The PDK used here is ASAP7 with modified .lib files: the timing, capacitance and power values were changed, while the .lef, .gds and wire RC files are unchanged. All results below are for the modified .lib, and differ from what the original PDK gives.

**src/rtl/enemy_pkg.sv**
```systemverilog
// enemy_pkg: shared screen geometry, sprite defaults and colours for the enemy datapath
package enemy_pkg;
  localparam int SCREEN_W = 160;
  localparam int SCREEN_H = 120;
  localparam int SPRITE_W_DEF = 4;
  localparam int SPRITE_H_DEF = 4;
  localparam int STEP_Y_DEF = 4;
  localparam int DELAY_CYCLES_DEF = 833333;
  localparam logic [2:0] COL_BLACK = 3'b000;
  localparam logic [2:0] COL_ENEMY = 3'b100;
endpackage

```
**src/rtl/datapath_enemy_frame_delay.sv**
```systemverilog
// frame_delay: move-step delay counter, strobes hold once every DELAY_CYCLES enabled cycles
// ports: clk, reset (async, active-high), reset_C (active-low sync clear),
//        en_de (count enable), hold (interval elapsed this cycle)
module frame_delay #(
  parameter int DELAY_CYCLES = 833333
) (
  input  logic clk,
  input  logic reset,
  input  logic reset_C,
  input  logic en_de,
  output logic hold
);
  logic [19:0] del_cnt;
  assign hold = reset_C && en_de && (del_cnt == 20'(DELAY_CYCLES - 1));
  always_ff @(posedge clk or posedge reset)
    if (reset) del_cnt <= '0;
    else if (!reset_C) del_cnt <= '0;
    else if (en_de) del_cnt <= hold ? '0 : del_cnt + 20'd1;
endmodule

```
**src/rtl/datapath_enemy.sv**
```systemverilog
// datapath_enemy: enemy sprite position, bounce motion, pixel emission and move-step delay
// ports: clk, reset (async, active-high); from control FSM: reset_C, en_de, en_XY, plot, erase;
//        to control FSM: done (last pixel now), hold (delay elapsed now);
//        to VGA: x_out, y_out, colour_out, writeEn
module datapath_enemy
  import enemy_pkg::*;
#(
  parameter int SPRITE_W = SPRITE_W_DEF,
  parameter int SPRITE_H = SPRITE_H_DEF,
  parameter int DELAY_CYCLES = DELAY_CYCLES_DEF,
  parameter int INIT_X = 0,
  parameter int INIT_Y = 0,
  parameter int STEP_Y = STEP_Y_DEF,
  parameter logic [2:0] ENEMY_COLOUR = COL_ENEMY
) (
  input  logic       clk,
  input  logic       reset,
  input  logic       reset_C,
  input  logic       en_de,
  input  logic       en_XY,
  input  logic       plot,
  input  logic       erase,
  output logic       done,
  output logic       hold,
  output logic [7:0] x_out,
  output logic [6:0] y_out,
  output logic [2:0] colour_out,
  output logic       writeEn
);
  localparam int PIX_N = SPRITE_W * SPRITE_H;
  localparam int PW = PIX_N > 1 ? $clog2(PIX_N) : 1;
  localparam int X_MAX = SCREEN_W - SPRITE_W;
  localparam int Y_MAX = SCREEN_H - SPRITE_H;
  logic [7:0] x;
  logic [6:0] y;
  logic dir;
  logic [PW-1:0] pix_cnt;
  logic [7:0] y_sum;
  logic [6:0] y_adv;
  assign y_sum = {1'b0, y} + 8'(STEP_Y);
  assign y_adv = (y_sum <= 8'(Y_MAX)) ? y_sum[6:0] : '0;
  assign done = plot && (pix_cnt == PW'(PIX_N - 1));
  assign x_out = 8'(32'(x) + 32'(pix_cnt) % SPRITE_W);
  assign y_out = 7'(32'(y) + 32'(pix_cnt) / SPRITE_W);
  assign writeEn = plot;
  assign colour_out = erase ? COL_BLACK : ENEMY_COLOUR;
  always_ff @(posedge clk or posedge reset)
    if (reset) begin
      x <= 8'(INIT_X);
      y <= 7'(INIT_Y);
      dir <= 1'b1;
      pix_cnt <= '0;
    end else begin
      pix_cnt <= (plot && !done) ? pix_cnt + PW'(1) : '0;
      if (en_XY) begin
        if (dir) begin
          if (x < 8'(X_MAX)) x <= x + 8'd1;
          else begin
            dir <= 1'b0;
            y <= y_adv;
          end
        end else begin
          if (x > 8'd0) x <= x - 8'd1;
          else begin
            dir <= 1'b1;
            y <= y_adv;
          end
        end
      end
    end
  frame_delay #(.DELAY_CYCLES(DELAY_CYCLES)) u_delay (
    .clk(clk),
    .reset(reset),
    .reset_C(reset_C),
    .en_de(en_de),
    .hold(hold)
  );
endmodule
```
**config.mk**
```make
export PLATFORM = asap7
export DESIGN_NAME = datapath_enemy
export DESIGN_NICKNAME = d
export VERILOG_FILES = /design/src/rtl/enemy_pkg.sv /design/src/rtl/datapath_enemy_frame_delay.sv /design/src/rtl/datapath_enemy.sv
export SDC_FILE = /design/constraint.sdc
export NUM_CORES = 1
export LEC_CHECK = 0
export BUFFER_PORTS_ARGS = -buffer_cell BUFx2_ASAP7_75t_R
export CAP_MARGIN = 10
export CORE_ASPECT_RATIO = 1.75
export CORE_UTILIZATION = 40
export CORNER = TC
export CTS_CLUSTER_SIZE = 24
export DETAILED_ROUTE_END_ITERATION = 16
export GPL_TIMING_DRIVEN = 0
export PLACE_DENSITY = 0.71
export SYNTH_ARGS = -nofsm -noshare
export SYNTH_HDL_FRONTEND = slang
export SYNTH_SLANG_ARGS = --single-unit
export TC_NLDM_LIB_FILES = /design/modified/asap7sc7p5t_AO_RVT_TT_nldm_211120.lib /design/modified/asap7sc7p5t_INVBUF_RVT_TT_nldm_220122.lib /design/modified/asap7sc7p5t_OA_RVT_TT_nldm_211120.lib /design/modified/asap7sc7p5t_SIMPLE_RVT_TT_nldm_211120.lib /design/modified/asap7sc7p5t_SEQ_RVT_TT_nldm_220123.lib
```
**constraint.sdc**
```tcl
# times in ps, capacitances in fF
create_clock -name clk -period 250 [get_ports clk]
set_clock_uncertainty 10 [all_clocks]
set_input_delay 12.5 -clock clk [delete_from_list [all_inputs] [get_ports clk]]
set_output_delay 12.5 -clock clk [all_outputs]
set_load 1 [all_outputs]
```
**asap7_excerpts/config.mk**
```make
# From asap7/config.mk (excerpt)
# The design's config.mk overrides what is set with ?=.
export DONT_USE_CELLS          = *x1p*_ASAP7* *xp*_ASAP7*
export DONT_USE_CELLS          += SDF* ICG*
export IO_PLACER_H             ?= M4
export IO_PLACER_V             ?= M5
export PLACE_DENSITY ?= 0.60
export MIN_ROUTING_LAYER       ?= M2
export MIN_CLK_ROUTING_LAYER   ?= M4
export MAX_ROUTING_LAYER       ?= M7
```
**asap7_excerpts/tech.lef**
```lef
# From asap7/lef/asap7_tech_1x_201209.lef (excerpt)
LAYER M1
  TYPE ROUTING ;
  DIRECTION VERTICAL ;
  PITCH 0.036 ;
  WIDTH 0.018 ;
END M1
LAYER M2
  TYPE ROUTING ;
  DIRECTION HORIZONTAL ;
  WIDTH 0.018 ;
  PITCH 0.045 0.036 ;
END M2
LAYER M3
  TYPE ROUTING ;
  DIRECTION VERTICAL ;
  PITCH 0.036 ;
  WIDTH 0.018 ;
END M3
LAYER M4
  TYPE ROUTING ;
  DIRECTION HORIZONTAL ;
  PITCH 0.048 ;
  WIDTH 0.024 ;
END M4
LAYER M5
  TYPE ROUTING ;
  DIRECTION VERTICAL ;
  PITCH 0.048 ;
  WIDTH 0.024 ;
END M5
LAYER M6
  TYPE ROUTING ;
  DIRECTION HORIZONTAL ;
  PITCH 0.064 ;
  WIDTH 0.032 ;
END M6
LAYER M7
  TYPE ROUTING ;
  DIRECTION VERTICAL ;
  PITCH 0.064 ;
  WIDTH 0.032 ;
  TYPE ROUTING ;
  DIRECTION VERTICAL ;
END M7
# From asap7/lef/asap7sc7p5t_28_R_1x_220121a.lef (excerpt)
SITE asap7sc7p5t
  CLASS CORE ;
  SIZE 0.054 BY 0.270 ;
END asap7sc7p5t
```
**asap7_excerpts/setRC.tcl**
```tcl
# From asap7/setRC.tcl (excerpt)
# kohm/um and fF/um, for estimates until the routed wires are extracted.
set_layer_rc -layer M2 -resistance 4.62311E-02 -capacitance 1.84542E-01
set_layer_rc -layer M3 -resistance 3.63251E-02 -capacitance 1.53955E-01
set_layer_rc -layer M4 -resistance 2.03083E-02 -capacitance 1.89434E-01
set_layer_rc -layer M5 -resistance 1.93005E-02 -capacitance 1.71593E-01
set_layer_rc -layer M6 -resistance 1.18619E-02 -capacitance 1.76146E-01
set_layer_rc -layer M7 -resistance 1.25311E-02 -capacitance 1.47030E-01
set_wire_rc -signal -resistance 3.23151E-02 -capacitance 1.73323E-01
set_wire_rc -clock -resistance 5.13971E-02 -capacitance 1.44549E-01
```
**asap7_excerpts/modified/cells.lib**
```liberty
/* Modified .lib (not the original ASAP7 values) */
/* Excerpt of the modified library that the flow read. It holds, for a selection of cell families,
   the type with the most instances after synthesis of run 1. Some cells of the worst setup path
   after layout of run 1 are included. Delay tables are given for some arcs of that path, cut to the
   rows and columns near its slews and loads. Where several tables fit an arc's edges, the slowest
   sets its delay; tables that set no delay on this path are left out. The other tables are samples,
   cut to their first index points. All files have the units and conditions of the first. Other
   cells, attributes and tables are omitted. */
/* /design/modified/asap7sc7p5t_AO_RVT_TT_nldm_211120.lib (modified) */
library (asap7sc7p5t_AO_RVT_TT_nldm_211120) {
  delay_model : table_lookup;
  capacitive_load_unit (1,ff);
  leakage_power_unit : "1pW";
  time_unit : "1ps";
  voltage_unit : "1V";
  input_threshold_pct_fall : 50;
  input_threshold_pct_rise : 50;
  nom_voltage : 0.7;
  output_threshold_pct_fall : 50;
  output_threshold_pct_rise : 50;
  slew_lower_threshold_pct_fall : 10;
  slew_lower_threshold_pct_rise : 10;
  slew_upper_threshold_pct_fall : 90;
  slew_upper_threshold_pct_rise : 90;
  lu_table_template (delay_template_7x7_x1) {
    variable_1 : input_net_transition;
    variable_2 : total_output_net_capacitance;
  }
  cell (AO21x1_ASAP7_75t_R) {
    area : 0.08748;
    leakage_power () {
      value : 132.253;
    }
    pin (Y) {
      direction : output;
      function : "(A1 * A2) + (B)";
      max_capacitance : 46.08;
    }
    pin (A1) {
      direction : input;
      capacitance : 0.711712;
      rise_capacitance : 0.711712;
      fall_capacitance : 0.700773;
    }
    pin (A2) {
      direction : input;
      capacitance : 0.729626;
      rise_capacitance : 0.729626;
      fall_capacitance : 0.729101;
    }
    pin (B) {
      direction : input;
      capacitance : 0.730543;
      rise_capacitance : 0.722573;
      fall_capacitance : 0.730543;
    }
  }
  cell (AOI22x1_ASAP7_75t_R) {
    area : 0.1458;
    pin (Y) {
      direction : output;
      function : "(!A1 * !B1) + (!A1 * !B2) + (!A2 * !B1) + (!A2 * !B2)";
      max_capacitance : 46.08;
      timing () {
        related_pin : "A2";
        timing_sense : negative_unate;
        timing_type : combinational;
        when : "(A1 * !B1 * B2)";
        cell_rise (delay_template_7x7_x1) {
          index_1 ("20, 40, 80");
          index_2 ("0.72, 1.44");
          values ( \
            "11.9639, 14.1738", \
            "15.4289, 18.3794", \
            "20.0474, 24.0093" \
          );
        }
      }
    }
    pin (A1) {
      direction : input;
      capacitance : 1.3712;
      rise_capacitance : 1.3712;
      fall_capacitance : 1.34872;
    }
    pin (A2) {
      direction : input;
      capacitance : 1.543;
      rise_capacitance : 1.54292;
      fall_capacitance : 1.543;
    }
    pin (B1) {
      direction : input;
      capacitance : 1.25114;
      rise_capacitance : 1.25114;
      fall_capacitance : 1.24994;
    }
    pin (B2) {
      direction : input;
      capacitance : 1.43533;
      rise_capacitance : 1.4174;
      fall_capacitance : 1.43533;
    }
  }
}
/* /design/modified/asap7sc7p5t_INVBUF_RVT_TT_nldm_220122.lib (modified) */
library (asap7sc7p5t_INVBUF_RVT_TT_nldm_211120) {
  lu_table_template (delay_template_7x7_x1) {
    variable_1 : input_net_transition;
    variable_2 : total_output_net_capacitance;
  }
  cell (BUFx2_ASAP7_75t_R) {
    area : 0.0729;
    leakage_power () {
      value : 140.519;
    }
    pin (Y) {
      direction : output;
      function : "A";
      max_capacitance : 92.16;
      timing () {
        related_pin : "A";
        timing_sense : positive_unate;
        timing_type : combinational;
        cell_rise (delay_template_7x7_x1) {
          index_1 ("5, 10, 20");
          index_2 ("1.44, 2.88");
          values ( \
            "12.3402, 14.7562", \
            "13.6355, 16.0008", \
            "15.9895, 18.3708" \
          );
        }
      }
    }
    pin (A) {
      direction : input;
      capacitance : 0.747991;
      rise_capacitance : 0.747991;
      fall_capacitance : 0.747922;
    }
  }
  cell (INVx1_ASAP7_75t_R) {
    area : 0.04374;
    leakage_power () {
      value : 61.3906;
    }
    pin (Y) {
      direction : output;
      function : "!A";
      max_capacitance : 46.08;
      timing () {
        related_pin : "A";
        timing_sense : negative_unate;
        timing_type : combinational;
        cell_rise (delay_template_7x7_x1) {
          index_1 ("5, 10, 20");
          index_2 ("0.72, 1.44, 2.88");
          values ( \
            "4.69686, 6.69205, 10.5913", \
            "5.91556, 7.89881, 11.7728", \
            "7.88338, 10.3826, 14.3919" \
          );
        }
      }
    }
    pin (A) {
      direction : input;
      capacitance : 0.619928;
      rise_capacitance : 0.619928;
      fall_capacitance : 0.619647;
    }
  }
}
/* /design/modified/asap7sc7p5t_OA_RVT_TT_nldm_211120.lib (modified) */
library (asap7sc7p5t_OA_RVT_TT_nldm_211120) {
  lu_table_template (delay_template_7x7_x1) {
    variable_1 : input_net_transition;
    variable_2 : total_output_net_capacitance;
  }
  cell (OAI21x1_ASAP7_75t_R) {
    area : 0.11664;
    leakage_power () {
      value : 151.292;
    }
    pin (Y) {
      direction : output;
      function : "(!A1 * !A2) + (!B)";
      max_capacitance : 46.08;
      timing () {
        related_pin : "A1";
        timing_sense : negative_unate;
        timing_type : combinational;
        cell_rise (delay_template_7x7_x1) {
          index_1 ("5, 10");
          index_2 ("0.72, 1.44, 2.88");
          values ( \
            "6.61222, 8.4361, 12.0558", \
            "7.5831, 9.42528, 13.0678" \
          );
        }
      }
    }
    pin (A1) {
      direction : input;
      capacitance : 1.42387;
      rise_capacitance : 1.42387;
      fall_capacitance : 1.40422;
    }
    pin (A2) {
      direction : input;
      capacitance : 1.2192;
      rise_capacitance : 1.2192;
      fall_capacitance : 1.2191;
    }
    pin (B) {
      direction : input;
      capacitance : 1.60088;
      rise_capacitance : 1.59814;
      fall_capacitance : 1.60088;
    }
  }
}
/* /design/modified/asap7sc7p5t_SIMPLE_RVT_TT_nldm_211120.lib (modified) */
library (asap7sc7p5t_SIMPLE_RVT_TT_nldm_211120) {
  lu_table_template (delay_template_7x7_x1) {
    variable_1 : input_net_transition;
    variable_2 : total_output_net_capacitance;
  }
  power_lut_template (power_template_7x7_x1) {
    variable_1 : input_transition_time;
    variable_2 : total_output_net_capacitance;
  }
  cell (AND2x2_ASAP7_75t_R) {
    area : 0.08748;
    leakage_power () {
      value : 214.194;
    }
    pin (Y) {
      direction : output;
      function : "(A * B)";
      max_capacitance : 92.16;
    }
    pin (A) {
      direction : input;
      capacitance : 0.521992;
      rise_capacitance : 0.521992;
      fall_capacitance : 0.507711;
    }
    pin (B) {
      direction : input;
      capacitance : 0.568428;
      rise_capacitance : 0.568107;
      fall_capacitance : 0.568428;
    }
  }
  cell (AND4x2_ASAP7_75t_R) {
    area : 0.11664;
    pin (Y) {
      direction : output;
      function : "(A * B * C * D)";
      max_capacitance : 92.16;
      timing () {
        related_pin : "C";
        timing_sense : positive_unate;
        timing_type : combinational;
        cell_rise (delay_template_7x7_x1) {
          index_1 ("10, 20");
          index_2 ("1.44, 2.88, 5.76");
          values ( \
            "36.4583, 41.1861, 48.8631", \
            "38.2882, 43.0265, 50.7215" \
          );
        }
      }
    }
    pin (A) {
      direction : input;
      capacitance : 0.64163;
      rise_capacitance : 0.640585;
      fall_capacitance : 0.64163;
    }
    pin (B) {
      direction : input;
      capacitance : 0.595247;
      rise_capacitance : 0.595247;
      fall_capacitance : 0.58344;
    }
    pin (C) {
      direction : input;
      capacitance : 0.592578;
      rise_capacitance : 0.592578;
      fall_capacitance : 0.579349;
    }
    pin (D) {
      direction : input;
      capacitance : 0.611081;
      rise_capacitance : 0.611081;
      fall_capacitance : 0.597378;
    }
  }
  cell (AND5x2_ASAP7_75t_R) {
    area : 0.2916;
    pin (Y) {
      direction : output;
      function : "(A * B * C * D * E)";
      max_capacitance : 368.64;
      timing () {
        related_pin : "E";
        timing_sense : positive_unate;
        timing_type : combinational;
        cell_rise (delay_template_7x7_x1) {
          index_1 ("40, 80");
          index_2 ("5.76, 11.52");
          values ( \
            "55.7327, 68.8504", \
            "60.1443, 73.3997" \
          );
        }
      }
    }
    pin (A) {
      direction : input;
      capacitance : 1.07721;
      rise_capacitance : 1.07088;
      fall_capacitance : 1.07721;
    }
    pin (B) {
      direction : input;
      capacitance : 1.02489;
      rise_capacitance : 1.02489;
      fall_capacitance : 0.988017;
    }
    pin (C) {
      direction : input;
      capacitance : 1.05604;
      rise_capacitance : 1.05604;
      fall_capacitance : 1.01846;
    }
    pin (D) {
      direction : input;
      capacitance : 1.02343;
      rise_capacitance : 1.02343;
      fall_capacitance : 0.979214;
    }
    pin (E) {
      direction : input;
      capacitance : 1.00973;
      rise_capacitance : 1.00973;
      fall_capacitance : 0.967246;
    }
  }
  cell (FAx1_ASAP7_75t_R) {
    area : 0.20412;
    leakage_power () {
      value : 205.823;
    }
    pin (CON) {
      direction : output;
      function : "(!A * !B) + (!A * !CI) + (!B * !CI)";
      max_capacitance : 46.08;
      timing () {
        related_pin : "A";
        timing_sense : negative_unate;
        timing_type : combinational;
        cell_rise (delay_template_7x7_x1) {
          index_1 ("5, 10");
          index_2 ("0.72, 1.44, 2.88");
          values ( \
            "14.7663, 19.0979, 27.7138", \
            "15.9963, 20.3692, 28.9745" \
          );
        }
      }
    }
    pin (SN) {
      direction : output;
      function : "(A * B * !CI) + (A * !B * CI) + (!A * B * CI) + (!A * !B * !CI)";
      max_capacitance : 46.08;
    }
    pin (A) {
      direction : input;
      capacitance : 1.71734;
      rise_capacitance : 1.71389;
      fall_capacitance : 1.71734;
    }
    pin (B) {
      direction : input;
      capacitance : 1.87691;
      rise_capacitance : 1.87611;
      fall_capacitance : 1.87691;
    }
    pin (CI) {
      direction : input;
      capacitance : 1.40479;
      rise_capacitance : 1.40276;
      fall_capacitance : 1.40479;
    }
  }
  cell (NAND2x1_ASAP7_75t_R) {
    area : 0.08748;
    leakage_power () {
      value : 128.642;
    }
    pin (Y) {
      direction : output;
      function : "(!A) + (!B)";
      max_capacitance : 46.08;
      timing () {
        related_pin : "A";
        timing_sense : negative_unate;
        timing_type : combinational;
        cell_rise (delay_template_7x7_x1) {
          index_1 ("5, 10, 20");
          index_2 ("0.72, 1.44");
          values ( \
            "10.5846, 13.6081", \
            "12.3343, 15.4571", \
            "16.0657, 19.1296" \
          );
        }
      }
    }
    pin (A) {
      direction : input;
      capacitance : 1.35655;
      rise_capacitance : 1.35655;
      fall_capacitance : 1.30694;
    }
    pin (B) {
      direction : input;
      capacitance : 1.35675;
      rise_capacitance : 1.35471;
      fall_capacitance : 1.35675;
    }
  }
  cell (NOR2x1_ASAP7_75t_R) {
    area : 0.08748;
    leakage_power () {
      value : 82.0628;
    }
    pin (Y) {
      direction : output;
      function : "(!A * !B)";
      max_capacitance : 46.08;
    }
    pin (A) {
      direction : input;
      capacitance : 1.15156;
      rise_capacitance : 1.1083;
      fall_capacitance : 1.15156;
    }
    pin (B) {
      direction : input;
      capacitance : 1.16976;
      rise_capacitance : 1.16976;
      fall_capacitance : 1.16692;
    }
  }
  cell (NOR2x2_ASAP7_75t_R) {
    area : 0.1458;
    pin (Y) {
      direction : output;
      function : "(!A * !B)";
      max_capacitance : 92.16;
      timing () {
        related_pin : "A";
        timing_sense : negative_unate;
        timing_type : combinational;
        cell_fall (delay_template_7x7_x1) {
          index_1 ("20, 40");
          index_2 ("5.76, 11.52, 23.04");
          values ( \
            "19.1389, 27.6448, 44.4545", \
            "25.1944, 34.0123, 51.1631" \
          );
        }
      }
    }
    pin (A) {
      direction : input;
      capacitance : 2.22041;
      rise_capacitance : 2.14204;
      fall_capacitance : 2.22041;
    }
    pin (B) {
      direction : input;
      capacitance : 2.35845;
      rise_capacitance : 2.35845;
      fall_capacitance : 2.35005;
    }
  }
  cell (OR3x1_ASAP7_75t_R) {
    area : 0.08748;
    leakage_power () {
      value : 91.8714;
    }
    pin (Y) {
      direction : output;
      function : "(A) + (B) + (C)";
      max_capacitance : 46.08;
      internal_power () {
        related_pin : "C";
        rise_power (power_template_7x7_x1) {
          index_1 ("5, 10");
          index_2 ("0.72, 1.44");
          values ( \
            "0.104326, 0.108691", \
            "0.10048, 0.104764" \
          );
        }
      }
    }
    pin (A) {
      direction : input;
      capacitance : 0.550103;
      rise_capacitance : 0.550103;
      fall_capacitance : 0.548153;
    }
    pin (B) {
      direction : input;
      capacitance : 0.514348;
      rise_capacitance : 0.503821;
      fall_capacitance : 0.514348;
    }
    pin (C) {
      direction : input;
      capacitance : 0.514614;
      rise_capacitance : 0.503105;
      fall_capacitance : 0.514614;
    }
  }
  cell (OR5x1_ASAP7_75t_R) {
    area : 0.11664;
    pin (Y) {
      direction : output;
      function : "(A) + (B) + (C) + (D) + (E)";
      max_capacitance : 46.08;
      timing () {
        related_pin : "E";
        timing_sense : positive_unate;
        timing_type : combinational;
        cell_fall (delay_template_7x7_x1) {
          index_1 ("10, 20, 40");
          index_2 ("1.44, 2.88, 5.76");
          values ( \
            "31.6516, 36.1689, 43.5228", \
            "32.8234, 37.3369, 44.6897", \
            "34.8348, 39.342, 46.6938" \
          );
        }
      }
    }
    pin (A) {
      direction : input;
      capacitance : 0.480495;
      rise_capacitance : 0.480495;
      fall_capacitance : 0.479226;
    }
    pin (B) {
      direction : input;
      capacitance : 0.43679;
      rise_capacitance : 0.426085;
      fall_capacitance : 0.43679;
    }
    pin (C) {
      direction : input;
      capacitance : 0.435246;
      rise_capacitance : 0.424233;
      fall_capacitance : 0.435246;
    }
    pin (D) {
      direction : input;
      capacitance : 0.435831;
      rise_capacitance : 0.425048;
      fall_capacitance : 0.435831;
    }
    pin (E) {
      direction : input;
      capacitance : 0.470528;
      rise_capacitance : 0.458963;
      fall_capacitance : 0.470528;
    }
  }
  cell (TIEHIx1_ASAP7_75t_R) {
    area : 0.04374;
    leakage_power () {
      value : 0.675161;
    }
    pin (H) {
      direction : output;
      function : "1";
    }
  }
  cell (XNOR2x2_ASAP7_75t_R) {
    area : 0.16038;
    leakage_power () {
      value : 335.883;
    }
    pin (Y) {
      direction : output;
      function : "(A * B) + (!A * !B)";
      max_capacitance : 92.16;
      timing () {
        related_pin : "A";
        timing_sense : positive_unate;
        timing_type : combinational;
        when : "B";
        cell_rise (delay_template_7x7_x1) {
          index_1 ("5, 10, 20");
          index_2 ("1.44, 2.88, 5.76");
          values ( \
            "12.5127, 14.6244, 18.2508", \
            "13.1724, 15.2839, 18.911", \
            "14.457, 16.5614, 20.1751" \
          );
        }
      }
      internal_power () {
        related_pin : "B";
        when : "!A";
        rise_power (power_template_7x7_x1) {
          index_1 ("5, 10");
          index_2 ("1.44, 2.88, 5.76");
          values ( \
            "0.367268, 0.373147, 0.378923", \
            "0.364299, 0.369934, 0.375499" \
          );
        }
      }
    }
    pin (A) {
      direction : input;
      capacitance : 1.21582;
      rise_capacitance : 1.21049;
      fall_capacitance : 1.21582;
    }
    pin (B) {
      direction : input;
      capacitance : 1.17544;
      rise_capacitance : 1.17544;
      fall_capacitance : 1.04471;
    }
  }
}
/* /design/modified/asap7sc7p5t_SEQ_RVT_TT_nldm_220123.lib (modified) */
library (asap7sc7p5t_SEQ_RVT_TT_nldm_220123) {
  lu_table_template (delay_template_7x7) {
    variable_1 : input_net_transition;
    variable_2 : total_output_net_capacitance;
  }
  power_lut_template (passive_power_template_7x1) {
    variable_1 : input_transition_time;
  }
  cell (DFFASRHQNx1_ASAP7_75t_R) {
    area : 0.37908;
    leakage_power () {
      value : 323.182;
    }
    pin (QN) {
      direction : output;
      function : "IQN";
      max_capacitance : 46.08;
      timing () {
        related_pin : "CLK";
        timing_sense : non_unate;
        timing_type : rising_edge;
        cell_rise (delay_template_7x7) {
          index_1 ("10, 20");
          index_2 ("2.88, 5.76, 11.52");
          values ( \
            "40.7055, 49.3114, 64.1214", \
            "42.7573, 51.3602, 66.1826" \
          );
        }
      }
    }
    pin (CLK) {
      direction : input;
      capacitance : 0.532334;
      rise_capacitance : 0.532334;
      fall_capacitance : 0.53026;
      internal_power () {
        when : "(!D * !RESETN * !SETN * !QN)";
        rise_power (passive_power_template_7x1) {
          index_1 ("5, 10, 20");
          values ( \
            "0.368479, 0.364469, 0.357735" \
          );
        }
      }
    }
    pin (D) {
      direction : input;
      capacitance : 0.645931;
      rise_capacitance : 0.645931;
      fall_capacitance : 0.642568;
    }
    pin (RESETN) {
      direction : input;
      capacitance : 0.850758;
      rise_capacitance : 0.850758;
      fall_capacitance : 0.847923;
    }
    pin (SETN) {
      direction : input;
      capacitance : 1.24137;
      rise_capacitance : 1.23883;
      fall_capacitance : 1.24137;
    }
    ff (IQN,IQNN) {
      clear : "!SETN";
      clocked_on : "CLK";
      next_state : "!D";
      preset : "!RESETN";
    }
  }
}
```
The following results are with the modified .lib, not the original.
## Cells and area after synthesis of run 1, for the excerpt's cell types

Instances and area:

| library cell | number | area (um^2) |
|---|---|---|
| DFFASRHQNx1 | 38 | 14.405 |
| INVx1 | 35 | 1.531 |
| OR3x1 | 24 | 2.100 |
| AND2x2 | 20 | 1.750 |
| XNOR2x2 | 14 | 2.245 |
| BUFx2 | 10 | 0.729 |
| OAI21x1 | 8 | 0.933 |
| NAND2x1 | 8 | 0.700 |
| AO21x1 | 7 | 0.612 |
| OR5x1 | 6 | 0.700 |
| AND4x2 | 3 | 0.350 |
| NOR2x1 | 3 | 0.262 |
| FAx1 | 2 | 0.408 |
| AND5x2 | 1 | 0.292 |
| AOI22x1 | 1 | 0.146 |
| NOR2x2 | 1 | 0.146 |
| TIEHIx1 | 1 | 0.044 |
| types not in the excerpt (22) | 79 | 9.171 |
| total | 261 | 36.523 |

## Worst setup path after layout of run 1, arc by arc

With extracted wires. A load is pins plus wire; the timer also models wire resistance, so a delay can differ from the table's value at that load.

| start of the path | value |
|---|---|
| path kind | reg-to-reg |
| launch clock arrival | 41.8 ps |

Arc by arc:

| library cell | arc | edge in and out | wire delay to the input (ps) | input transition (ps) | fanout | load capacitance (fF) | cell delay (ps) |
|---|---|---|---|---|---|---|---|
| DFFASRHQNx1 | CLK -> QN | rise -> rise | 0.0 | 18.9 | 6 | 6.11 | 51.9 |
| AND5x2 | E -> Y | rise -> rise | 0.5 | 41.4 | 2 | 1.39 | 45.9 |
| AND4x2 | C -> Y | rise -> rise | 0.2 | 16.8 | 4 | 4.56 | 46.8 |
| NOR2x2 | A -> Y | rise -> fall | 0.3 | 31.7 | 9 | 6.21 | 23.1 |
| OR5x1 | E -> Y | fall -> fall | 0.6 | 29.7 | 2 | 3.29 | 39.2 |
| AOI22x1 | A2 -> Y | fall -> rise | 0.2 | 22.0 | 1 | 0.75 | 12.4 |

| at the end point | value |
|---|---|
| data arrival time | 262.9 ps |
| data required time | 270.3 ps |
| path slack | 7.4 ps |

The following results are with the modified .lib, not the original.
==> flow_metrics.py, run 1 <==
metrics = {
    "logic_synthesis": {
        "netlist_top_cells_area": "DFFASRHQNx1 39%, XNOR2x2 6.1%, OR3x1 5.7%, XOR2x2 5.3%, AND2x2 4.8%",
        "synth.distinct_cells": 39,
        "synth_register_bits": 38,
        "synthesis.area_per_instance_um2": 0.140,
        "yosys_warnings": 1,
        "yosys_most_used_dff": "DFFASRHQNx1",
        "seq_area_frac_synth_pct": 39.4,
        "async_reset_ff_share_pct": 100,
        "portion_of_synthesized_cell_area_occupied_by_the_leading_cell_type_pct": 39.4,
        "synth.largest_area_cell": "DFFASRHQNx1",
        "synthesis.instances": 261,
        "netlist_area_before_placement_um2": 36.5,
    },
    "sta": {
        "final_hold_vio_count": 0,
        "fin_setup_tns_ps": 0,
        "layout_setup_ws_ps": 7.41,
        "finalSetupViolCount": 0,
        "transition_time_at_the_pin_with_the_least_slew_margin_ps": 99.2,
        "maxSlewHeadroom_pct": 69.0,
        "max_clock_freq_mhz": 4120,
        "unrepaired_setup_endpoints_after_global_routing": "false",
        "slew_violations": 0,
        "finalWorstPathRequiredPeriod_ps": 243,
        "post-route-period-util_pct": 97.0,
        "hold_slack_ps": 7.04,
    },
    "die": {
        "rows": 46,
        "die_w_um": 9.22,
        "top_level_ports": 28,
        "start_util_pct": 40.9,
        "die_height_um": 14.6,
        "core_region_um2": 89.2,
        "fp.dieArea_um2": 135,
    },
    "critical_path": {
        "r2r_setup_slack_ps": 7,
        "endpoint_kind": "flop",
        "required_ps": 270,
        "crit_end": "y[5]",
        "rr_startpoint": "x[6]",
        "r2r_cell_count": 5,
        "timing.critical_path.from": "x[6]",
        "worst_setup_path_start_kind": "flop",
        "worst_endpoint_data_arrival_time_ps": 263,
        "path_max_fanout": 9,
        "crit-reg2reg-capture": "y[5]",
        "critical_path_type": "flop to flop",
    },
    "flow_run": {
        "drv_cap": 0,
    },
    "clock_network": {
        "cts_made_buffers": 5,
        "clkLatencyLatePin_ps": 42,
        "clock-root-buffer": "BUFx4",
        "clock_path_buffers": 2,
        "worst_setup_hold_path_clk_slew_ps": 19,
        "cts.sink_count": 38,
        "htree_levels": 2,
        "tritoncts_clock_tree": "done",
    },
    "drt": {
        "wl_per_cell_um": 1.51,
        "vias": 2629,
        "drtPass1Iterations": 2,
        "drt_drc_violations_left": 0,
        "detail_route.iter0.violations": 14,
        "final_antenna_net_count": 0,
        "route.detailed.vias_per_inst": 5.93,
        "wirelength_um": 667,
    },
    "layout": {
        "post-route-cell-area_um2": 45.3,
        "multi_input_area_um2": 19.6,
        "mostFrequentLayoutCells": "42 x BUFx2, 38 x DFFASRHQNx1, 38 x TIEHIx1",
        "final-seq-area_um2": 14.4,
        "drive_above_1_share_pct": 39.9,
        "final_common_cell": "BUFx2",
        "insertedDiodeCount": 0,
        "count_of_filler_cells_inserted_in_the_layout": 484,
        "relative_area_change_from_synthesis_to_final_layout_pct": 24.1,
        "layout.nets": 359,
    },
    "global_routing": {
        "grt_overflow": 0,
        "vias_in_the_first_global_route": 2574,
        "grt_start_max_net_pins": 39,
        "grt_pass1_wl_mm": 1.13,
        "globalRouteTotalUtil_pct": 6.45,
    },
    "power_and_ir_drop": {
        "p_leak_uw": 0.0404,
        "power.density_nw_per_um2": 14300,
        "total_power_uw": 648,
        "ir_drop_worst_vdd_uv": 3400,
    },
    "placement": {
        "dpl_worst_slack_ps": 4.63,
        "count_of_buffers_inserted_at_the_top_level_ports": 25,
        "dp_hpwl_um": 486,
        "gpl.final_weighted_congestion": 0.569,
        "placedInstanceArea_um2": 42.7,
    },
    "outcome": {
        "outcome": "finished, final reports clean",
    },
    "min_path": {
        "hold_class": "primary input to flop",
    },
}
## area by class of cell
cell class              count  share of cell area [%]
plain buffers              11                    1.93
flip-flops and latches     38                    31.8
multi-input cells         174                    43.2
repair buffers             45                    7.92
well taps                  92                    5.92
clock buffers               7                    1.77
inverters                  35                    3.38
clock inverters             1                   0.193
tie cells                  40                    3.86
## worst max-delay path, stage by stage (launching register included)
cell and delay, ps:
DFFASRHQNx1 52, AND5x2 46, AND4x2 47, NOR2x2 23, OR5x1 39, AOI22x1 12
## worst min-delay path by stage
stage	start	endpoint	slack [ps]	cells past startpoint
after floorplan	plot	pix_cnt[2]	8	1
after global placement	plot	pix_cnt[2]	27	2
after detailed placement	plot	pix_cnt[2]	28	2
after CTS	reset_C	u_delay.del_cnt[7]	6	3
after global routing	reset_C	u_delay.del_cnt[7]	6	3
final	plot	pix_cnt[2]	7	4
## routing by layer
metal  routed length [um]  GRT usage [%]  part of all wire, %
M4                     33           1.25                  4.9
M7                      0              0                    0
M5                     36           3.68                  5.4
M3                    385           15.2                   58
M6                      0              0                    0
M2                    212           11.0                   32
## cells in the mapped netlist (2+ instances only)
master / count
INVx1: 35
OR4x1: 16
MAJx2: 2
OA211x2: 7
NAND2x1: 8
OR3x1: 24
XOR2x2: 12
DFFASRHQNx1: 38
OA21x2: 4
AND3x1: 13
NOR3x1: 2
BUFx2: 10
AND4x1: 3
AND4x2: 3
AO21x1: 7
OR5x1: 6
OAI21x1: 8
FAx1: 2
AND2x2: 20
XNOR2x2: 14
OR2x2: 7
NOR2x1: 3
## where the power goes
part | switching (uW) | internal (uW) | total [uW]
Clock | 72.2 | 84.2 | 156
Combinational | 117 | 149 | 266
Sequential | 21.5 | 204 | 225
Total | 211 | 437 | 648
## flip-flops by register name, summed over array words and instances (netlist names)
signal           count
x                    8
pix_cnt              4
dir                  1
y                    5
u_delay.del_cnt     20
## repair_timing
action                                 4_1_cts  5_1_grt
hold buffers                                 5        2
gates resized for setup                      2        0
setup buffers                                7        4
pin swaps                                    3        2
endpoints found under the hold margin        7       11
setup endpoints to repair                    3        4
## stage by stage
step / cells / util (%)
final: 443 / 50.8
after global routing: 443 / 50.8
after CTS: 436 / 50.1
after detailed placement: 416 / 47.9
after global placement: 416 / 47.9
after floorplan: 299 / -
## logic make-up (layout without fill, tap and decap cells)
family	after synthesis	in the layout	synth area share, %
adders and majority gates	4	4	1.84
and+or+nand+nor	109	109	28.9
xor gates and xnor gates	26	26	11.4
buffers and inverters	47	99	6.83
DFF	38	38	39.4
other	2	40	0.240
AOI/OAI and AO/OA	35	35	11.4
(Power assumes the default switching activity.)
==> run 2: changes to the inputs <==
==> constraint.sdc (replaced) <==
# times in ps, capacitances in fF
create_clock -name clk -period 250 [get_ports clk]
set_clock_uncertainty 10 [all_clocks]
set_input_delay 0 -clock clk [delete_from_list [all_inputs] [get_ports clk]]
set_output_delay 0 -clock clk [all_outputs]
set_load 1 [all_outputs]
The following results are with the modified .lib, not the original.
==> run 2 against run 1 <==
Routed wire length is 0.90% higher. Sequential power hardly changed. First-iteration DRC count is 43% lower. Register-to-register slack hardly changed. Die area stayed put. Sequential share of layout area is 0.26 points lower. Clock-buffer cell count stayed put. Total power is 0.11% lower. Core utilization is 0.42 points higher. Critical path type unchanged. Critical endpoint unchanged. Largest cell class unchanged.
==> flow_metrics.py, run 2 (synthesis results as in run 1) <==
metrics = {
    "min_path": {
        "min-delay-start": "en_XY",
        "hold_class": "primary input to flop",
        "timing.hold.worst_path_depth": 4,
        "hold-path-endpoint": "x[5]",
    },
    "global_routing": {
        "globalRouteTotalUtil_pct": 6.44,
        "grt_most_used_layer": "M3",
        "grt_overflow": 0,
        "grt.m2_usage_pct": 11.1,
        "grt_start_max_net_pins": 39,
        "grt_pass1_wl_mm": 1.12,
        "vias_in_the_first_global_route": 2570,
        "gr-usage-m4_pct": 1.19,
        "globalRoutem3Util_pct": 15.1,
    },
    "layout": {
        "drive_above_1_share_pct": 40.7,
        "mostFrequentLayoutCells": "50 x BUFx2, 38 x DFFASRHQNx1, 38 x TIEHIx1",
        "final-seq-area_um2": 14.4,
        "insertedDiodeCount": 0,
        "post-route-cell-area_um2": 45.7,
        "count_of_filler_cells_inserted_in_the_layout": 487,
        "relative_area_change_from_synthesis_to_final_layout_pct": 25.1,
        "register_containing_the_most_flip_flops_in_the_final_layout": "u_delay.del_cnt",
        "final_common_cell": "BUFx2",
        "top_regs": "u_delay.del_cnt (20), x (8), y (5)",
        "largest_reg_flops": 20,
        "finalCoreUtilization_pct": 51.2,
        "multi_input_area_um2": 19.6,
        "layout.nets": 364,
    },
    "placement": {
        "dp_hpwl_um": 486,
        "gpl.final_weighted_congestion": 0.569,
        "count_of_buffers_inserted_at_the_top_level_ports": 25,
        "dpl_worst_slack_ps": 4.63,
        "placedInstanceArea_um2": 42.7,
    },
    "drt": {
        "wl_per_cell_um": 1.50,
        "final_antenna_net_count": 0,
        "m3RoutedLength_um": 387,
        "drt_drc_violations_left": 0,
        "detail_route.iter0.violations": 8,
        "route.detailed.vias_per_inst": 5.96,
        "wirelength_um": 673,
        "drtPass1Iterations": 2,
        "vias": 2672,
        "detail_route_m4_wl_um": 32,
        "detail_route.wirelength.m2_um": 217,
    },
    "die": {
        "rows": 46,
        "top_level_ports": 28,
        "core_region_um2": 89.2,
        "fp.dieArea_um2": 135,
        "die_height_um": 14.6,
        "die_w_um": 9.22,
        "start_util_pct": 40.9,
    },
    "critical_path": {
        "r2r_setup_slack_ps": 8,
        "path_max_fanout": 9,
        "path_cells": "AND5x2, AND4x2, NOR2x2, OR5x1, AOI22x1",
        "rr_startpoint": "x[6]",
        "critical_path_type": "flop to flop",
        "worst_setup_path_start_kind": "flop",
        "worst_endpoint_data_arrival_time_ps": 263,
        "r2r_cell_count": 5,
        "required_ps": 270,
        "max_stage_delay_ps": 52,
        "endpoint_kind": "flop",
        "cpMaxStageDelayCell": "DFFASRHQNx1",
        "crit-reg2reg-capture": "y[5]",
    },
    "sta": {
        "transition_time_at_the_pin_with_the_least_slew_margin_ps": 97.4,
        "maxSlewHeadroom_pct": 69.6,
        "slew_violations": 0,
        "finalWorstPathRequiredPeriod_ps": 242,
        "layout_setup_ws_ps": 7.57,
        "max_clock_freq_mhz": 4120,
        "final_hold_vio_count": 0,
        "unrepaired_setup_endpoints_after_global_routing": "false",
        "post-route-period-util_pct": 97.0,
        "fin_setup_tns_ps": 0,
        "finalSetupViolCount": 0,
    },
    "power_and_ir_drop": {
        "p_leak_uw": 0.0408,
        "total_power_uw": 647,
        "power.density_nw_per_um2": 14200,
        "ir_drop_worst_vdd_uv": 3400,
    },
    "outcome": {
        "outcome": "finished, final reports clean",
    },
    "clock_network": {
        "cts.sink_count": 38,
        "htree_levels": 2,
        "tritoncts_clock_tree": "done",
        "clkLatencyLatePin_ps": 42,
        "clock_path_buffers": 2,
        "clock-root-buffer": "BUFx4",
        "cts_made_buffers": 5,
        "worst_setup_hold_path_clk_slew_ps": 19,
    },
    "flow_run": {
        "drv_cap": 0,
    },
}
==> run 2: changes by cell type in the layout (fill, tap and decap cells not counted) <==
cell    change
BUFx3       -4
BUFx2       +8
BUFx6f      +1
==> run 2: worst max path at each step <==
stage                to  slack [ps]  from  depth (start not counted)
3_3_place_gp       y[5]           5  x[4]                          5
6_report           y[5]           8  x[6]                          5
4_1_cts        x_out[6]           2  x[0]                          8
2_1_floorplan      y[5]          15  x[5]                          5
5_1_grt        x_out[6]           1  x[1]                          7
3_5_place_dp       y[5]           5  x[4]                          5
==> run 2: cell type report <==
class	instances	area share, %
multi-input combinational	174	42.9
sequential	38	31.5
timing repair buffer	49	8.36
tap	92	5.87
tie	40	3.83
inverter	35	3.35
buffer	12	2.23
clock buffer	7	1.75
clock inverter	1	0.191
==> run 2: worst max-delay path, delay by kind of cell (launching register included) <==
family	cells	cell delay, ps
AOI/OAI and AO/OA	1	12
DFF	1	52
and+or+nand+nor	4	155
==> run 2: where the power goes <==
part / switching [uW] / internal [uW]
Clock: 72.1 / 84.2
Combinational: 116 / 149
Sequential: 22.6 / 204
==> run 2: metrics by stage <==
step / cells / hold slack [ps]
after detailed placement: 416 / 15.0
after floorplan: 299 / -6.46
after CTS: 438 / 0.780
after global placement: 416 / 14.8
final: 448 / 1.61
after global routing: 448 / 0.341
==> run 2: repair_timing <==
item | CTS | global route
gates resized for setup | 1 | 1
hold buffers | 11 | 4
setup buffers | 3 | 4
cloned | 0 | 0
hold endpoints to repair | 34 | 11
endpoints found under the setup margin | 2 | 4
pin swaps | 2 | 2
==> run 2: routing by layer <==
| metal | up-vias | part of all wire (%) |
|---|---|---|
| M7 | - | 0 |
| M4 | 29 | 4.8 |
| M2 | 1479 | 32 |
| M3 | 126 | 58 |
| M6 | 0 | 0 |
| M1 | 1038 | - |
| M5 | 0 | 5.3 |
